===== config.mk =====
export PLATFORM = asap7
export DESIGN_NAME = seg7_scan_driver
export DESIGN_NICKNAME = d
export VERILOG_FILES = /design/src/rtl/seg7_scan_driver.sv
export SDC_FILE = /design/constraint.sdc
export NUM_CORES = 1
export LEC_CHECK = 0
export BUFFER_PORTS_ARGS = -buffer_cell BUFx2_ASAP7_75t_R
export CORE_MARGIN = 2
export CORE_UTILIZATION = 50
export CORNER = BC
export DETAILED_ROUTE_END_ITERATION = 12
export GPL_TIMING_DRIVEN = 0
export PLACE_DENSITY = 0.73
export SLEW_MARGIN = 20
export SYNTH_ARGS = -nofsm -noshare
export SYNTH_HDL_FRONTEND = slang
export SYNTH_SLANG_ARGS = --single-unit

===== constraint.sdc =====
# times in ps, capacitances in fF
create_clock -name CLK -period 261 [get_ports CLK]
set_input_delay 52.2 -clock CLK [delete_from_list [all_inputs] [get_ports CLK]]
set_output_delay 52.2 -clock CLK [all_outputs]
set_load 2 [all_outputs]

===== src/rtl/seg7_scan_driver.sv =====
// Purpose : time-multiplexed N-digit hex 7-segment driver with lamp test, blanking, latch, DP and leading-zero blanking.
// Latency : Seg/Dig/Frame are registered, 1 cycle behind the scan counters and digit latches.
// Backpressure: none; the scan is free-running and the display pins cannot stall it.
//
// Ports:
//   CLK    system clock, all state on the rising edge
//   RST    synchronous active-high reset; aborts the current slot and restarts at digit 0
//   D      4*DIGITS hex nibbles, D[4i+3:4i] = digit i (digit 0 least significant)
//   DP     per-digit decimal point, 1 = lit
//   LT_N   lamp test, active low (all segments lit while a digit is enabled)
//   BI_N   blanking, active low
//   LE     latch enable: 0 = load D/DP every edge, 1 = hold
//   LZB    leading-zero blanking enable
//   Seg    {dp,g,f,e,d,c,b,a} for the enabled digit, polarity set by SEG_POL
//   Dig    one-hot digit enable, polarity set by DIG_POL
//   Frame  one-cycle pulse after the last slot of each full scan
module seg7_scan_driver #(
    parameter int DIGITS   = 4,
    parameter int SCAN_DIV = 1000,
    parameter int SEG_POL  = 1,
    parameter int DIG_POL  = 0
) (
    input  logic                  CLK,
    input  logic                  RST,
    input  logic [4*DIGITS-1:0]   D,
    input  logic [DIGITS-1:0]     DP,
    input  logic                  LT_N,
    input  logic                  BI_N,
    input  logic                  LE,
    input  logic                  LZB,
    output logic [7:0]            Seg,
    output logic [DIGITS-1:0]     Dig,
    output logic                  Frame
);

    // Counter widths; both are kept at least one bit wide so that the
    // degenerate single-digit / tiny-divider builds still elaborate.
    localparam int CW = (SCAN_DIV > 1) ? $clog2(SCAN_DIV) : 1;
    localparam int IW = (DIGITS   > 1) ? $clog2(DIGITS)   : 1;

    localparam logic [CW-1:0] CNT_MAX = CW'(SCAN_DIV - 1);
    localparam logic [IW-1:0] IDX_MAX = IW'(DIGITS - 1);

    // Pin-level "nothing lit" values after polarity is applied.
    localparam logic [7:0]        SEG_OFF = (SEG_POL != 0) ? 8'h00 : 8'hFF;
    localparam logic [DIGITS-1:0] DIG_OFF = (DIG_POL != 0) ? '0 : '1;

    // Slot phase: the first cycle of every slot is a dead gap so the
    // previous digit's segments never bleed onto the next digit.
    typedef enum logic {
        PH_DEAD = 1'b0,
        PH_ON   = 1'b1
    } phase_t;

    logic [CW-1:0]         cnt;
    logic [IW-1:0]         idx;
    logic [4*DIGITS-1:0]   latch_d;
    logic [DIGITS-1:0]     latch_dp;

    phase_t                phase;
    logic [3:0]            cur_nib;
    logic                  cur_dp;
    logic                  cur_lead_zero;
    logic                  zero_run;
    logic [DIGITS-1:0]     dig_sel;
    logic [7:0]            seg_on;
    logic                  cnt_wrap;
    logic                  idx_wrap;

    // Hex to {g,f,e,d,c,b,a}, active high.
    function automatic logic [6:0] dec7(input logic [3:0] nib);
        logic [6:0] s;
        case (nib)
            4'h0: s = 7'h3f;
            4'h1: s = 7'h06;
            4'h2: s = 7'h5b;
            4'h3: s = 7'h4f;
            4'h4: s = 7'h66;
            4'h5: s = 7'h6d;
            4'h6: s = 7'h7d;
            4'h7: s = 7'h07;
            4'h8: s = 7'h7f;
            4'h9: s = 7'h6f;
            4'hA: s = 7'h77;
            4'hB: s = 7'h7c;
            4'hC: s = 7'h39;
            4'hD: s = 7'h5e;
            4'hE: s = 7'h79;
            default: s = 7'h71;
        endcase
        return s;
    endfunction

    assign cnt_wrap = (cnt == CNT_MAX);
    assign idx_wrap = (idx == IDX_MAX);
    assign phase    = (cnt == '0) ? PH_DEAD : PH_ON;

    // Select the active digit's nibble/DP and work out whether it is a
    // leading zero. Walking from the most significant digit down, zero_run
    // stays set only while every nibble seen so far (i..DIGITS-1) is zero.
    always_comb begin
        cur_nib       = 4'h0;
        cur_dp        = 1'b0;
        cur_lead_zero = 1'b0;
        dig_sel       = '0;
        zero_run      = 1'b1;
        for (int i = DIGITS - 1; i >= 0; i--) begin
            zero_run = zero_run & (latch_d[4*i +: 4] == 4'h0);
            if (idx == IW'(i)) begin
                cur_nib       = latch_d[4*i +: 4];
                cur_dp        = latch_dp[i];
                // Digit 0 always shows, so a value of zero reads "0".
                cur_lead_zero = (i != 0) && zero_run;
                dig_sel[i]    = 1'b1;
            end
        end
    end

    // Segment pattern during the ON phase, highest priority first.
    always_comb begin
        seg_on = {cur_dp, dec7(cur_nib)};
        if (!LT_N) begin
            seg_on = 8'hFF;
        end else if (!BI_N) begin
            seg_on = 8'h00;
        end else if (LZB && cur_lead_zero) begin
            seg_on = 8'h00;
        end
    end

    always_ff @(posedge CLK) begin
        if (RST) begin
            cnt      <= '0;
            idx      <= '0;
            latch_d  <= '0;
            latch_dp <= '0;
            Seg      <= SEG_OFF;
            Dig      <= DIG_OFF;
            Frame    <= 1'b0;
        end else begin
            // Transparent-low latch, realised as a clock-enabled register.
            if (!LE) begin
                latch_d  <= D;
                latch_dp <= DP;
            end

            // Prescaler and digit index.
            if (cnt_wrap) begin
                cnt <= '0;
                idx <= idx_wrap ? '0 : idx + 1'b1;
            end else begin
                cnt <= cnt + 1'b1;
            end

            Frame <= cnt_wrap && idx_wrap;

            case (phase)
                PH_DEAD: begin
                    Seg <= SEG_OFF;
                    Dig <= DIG_OFF;
                end
                default: begin
                    Seg <= (SEG_POL != 0) ? seg_on  : ~seg_on;
                    Dig <= (DIG_POL != 0) ? dig_sel : ~dig_sel;
                end
            endcase
        end
    end

endmodule


==> impl_metrics.py <==
metrics = {
    "status": {
        "outcome": "completed",
    },
    "global_routing": {
        "grt_use_total_pct": 4.72,
        "grt_max_degree": 13,
        "grt_pass1_wl_um": 933,
        "first_global_vias": 2036,
        "grt_overflow": 0,
    },
    "pwr": {
        "irDropWorstVdd_v": 0.00297,
        "power_density_nw_per_um2": 13600,
        "leakagePower_nw": 22.7,
    },
    "clocking": {
        "cts.sinks": 45,
        "post-cts-setup-buffers": 0,
        "cts_made_buffers": 5,
        "clkLatencyLatePin_ps": 40,
        "postCtsHoldBufs": 0,
        "path_clk_slew_ps": 28,
        "htree_levels": 2,
        "cts_tree": "done",
        "cts_resized": 0,
        "cts_root_buf": "BUFx2",
        "clockBufferDepth": 2,
    },
    "synthesis": {
        "ys_seq_area_share_pct": 41.0,
        "avgSynthCellArea_um2": 0.131,
        "synth-seq-cells": 45,
        "yosysWarnings": 1,
        "synthCells": 245,
        "syn_area_um2": 32.0,
        "synth_nets": 271,
        "ys_types": 28,
    },
    "final_layout": {
        "fin_util_pct": 59.3,
        "drive_gt1_share_pct": 41.5,
        "fin_nets": 314,
        "fin_area_um2": 36.9,
        "fillers": 361,
        "area_growth_syn_to_layout_pct": 15.3,
        "antenna_cells": 0,
    },
    "timing": {
        "slew_violations": 0,
        "worstMarginPinSlew_ps": 50.5,
        "holdWs_ps": 27.4,
        "fmax_mhz": 4840,
        "rsz0062_at_grt": "false",
        "max-slew-margin-rel_pct": 84.2,
        "finalCritPeriodShare_pct": 79.1,
        "setup_tns_ps": 0,
        "hold_violations": 0,
        "setup_viol": 0,
        "skew_ps": 3.45,
        "fin_crit_ps": 206,
    },
    "setup_path": {
        "required_ps": 291,
        "worst-path-max-fanout": 10,
        "worstRegToRegCells": 8,
        "arrival_ps": 237,
        "path_class": "flip-flop to flip-flop",
        "start_kind": "flip-flop",
        "end_kind": "flip-flop",
    },
    "place": {
        "place_area_um2": 36.3,
        "portBuffers": 36,
        "dp_hpwl_um": 431,
        "gp_congestion": 0.538,
    },
    "route": {
        "avgRoutedWirePerCell_um": 1.59,
        "postRouteAntennaNets": 0,
        "drtIter0Drc": 87,
        "viasPerCell": 6.23,
        "drt-pass1-iter-count": 4,
        "remaining_drc_errors": 0,
        "wirelength_um": 550,
        "vias": 2162,
    },
    "floorplanning": {
        "start_util_pct": 51.4,
        "rows": 29,
        "dieArea_um2": 144,
        "die_h_um": 12.0,
        "die_width_um": 12.0,
        "pin_count": 39,
        "core_area_um2": 62.2,
    },
    "min_path": {
        "holdCritPathClass": "input port to flip-flop",
        "min_path_cells": 3,
    },
    "run": {
        "max_cap_viol_count": 0,
    },
}
## final timing paths
check	startpoint	to	slack (ps)
setup / recovery	idx[0]	Seg[4]	55
hold / removal	RST	Frame	27
setup reg to reg	idx[0]	Seg[4]	55
hold reg to reg	cnt[9]	cnt[9]	50
## critical path, cell delays in order (launching register included)
cell and delay [ps]:
DFFHQNx1 53, BUFx6f 23, OA211x2 23, AO21x1 18
BUFx6f 16, BUFx12f 15, OA21x2 16, AO221x1 21
AOI21x1 9
## stage by stage
stage               std cells  power, mW  worst slack (ps)
floorplan                 245      0.372              64.2
global placement          339      0.392              57.4
detailed placement        339      0.393              56.5
CTS                       347      0.506              55.0
global route              347      0.518              47.2
finish                    347      0.503              54.5
## cells by family after synthesis
group	share of synthesized area [%]
flip-flops	41.0
adder cells (fa/ha/maj)	0.410
AND/OR/NAND/NOR	26.2
XOR/XNOR	2.55
buffers and inverters	7.93
AO/OA/AOI/OAI	21.9
## layout make-up
| type | count | area [µm²] | area share [%] |
|---|---|---|---|
| well taps | 58 | 1.69 | 4.59 |
| flip-flops and latches | 45 | 13.1 | 35.6 |
| inverters | 26 | 1.15 | 3.12 |
| clock buffers | 8 | 0.583 | 1.58 |
| multi-input cells | 160 | 16.3 | 44.2 |
| repair buffers | 36 | 2.62 | 7.12 |
| plain buffers | 14 | 1.39 | 3.76 |
## cell usage after synthesis
| library cell | number | area (µm²) |
|---|---|---|
| OR4x1 | 5 | 0.510 |
| AO21x1 | 8 | 0.700 |
| DFFHQNx1 | 45 | 13.1 |
| BUFx3 | 2 | 0.175 |
| AND4x1 | 3 | 0.306 |
| XOR2x2 | 1 | 0.160 |
| AOI211x1 | 1 | 0.175 |
| XNOR2x1 | 1 | 0.175 |
| MAJx2 | 1 | 0.131 |
| AND5x1 | 2 | 0.233 |
| NOR2x2 | 1 | 0.146 |
| AOI21x1 | 9 | 1.05 |
| NOR2x1 | 4 | 0.350 |
| OR3x1 | 11 | 0.962 |
| BUFx6f | 2 | 0.292 |
| OR2x2 | 6 | 0.525 |
| AND2x2 | 14 | 1.22 |
| AO221x1 | 5 | 0.729 |
| OA21x2 | 6 | 0.612 |
| OA211x2 | 29 | 3.38 |
| INVx2 | 1 | 0.0583 |
| INVx1 | 25 | 1.09 |
| NAND2x1 | 37 | 3.24 |
| OAI21x1 | 3 | 0.350 |
| XNOR2x2 | 3 | 0.481 |
| BUFx12f | 1 | 0.262 |
| BUFx2 | 9 | 0.656 |
| AND3x1 | 10 | 0.875 |
## layout by cell type, fill, tap and decap left out, types with 2 or more instances in the layout
cell type  synthesis  layout
OA21x2             6       6
OR3x1             11      11
AND4x1             3       3
DFFHQNx1          45      45
AO21x1             8       8
AOI21x1            9       9
INVx1             25      25
BUFx6f             2       2
OAI21x1            3       3
AO221x1            5       5
AND3x1            10      10
AND5x1             2       2
XNOR2x2            3       3
NAND2x1           37      37
NOR2x1             4       4
OA211x2           29      29
BUFx2              9      53
OR2x2              6       6
BUFx3              2       2
OR4x1              5       5
AND2x2            14      14
## power breakdown
group	switching (mW)	internal, mW	leakage, nW
Clock	0.0801	0.0406	0.348
Sequential	0.0114	0.275	7.14
Combinational	0.0426	0.0534	15.2
## layer usage
metal / track usage (%) / vias to the layer above / wire [µm]
M1: - / 924 / -
M2: 10.8 / 1135 / 240
M3: 8.48 / 83 / 246
M4: 2.02 / 20 / 44
M5: 1.83 / 0 / 19
M6: 0 / 0 / 0
M7: 0 / - / 0
## flip-flops by register name, summed over array words and instances (netlist names)
signal / flops
latch_d: 16
cnt: 10
Seg: 8
Dig: 4
latch_dp: 4
idx: 2
Frame: 1
(Power assumes the default switching activity.)
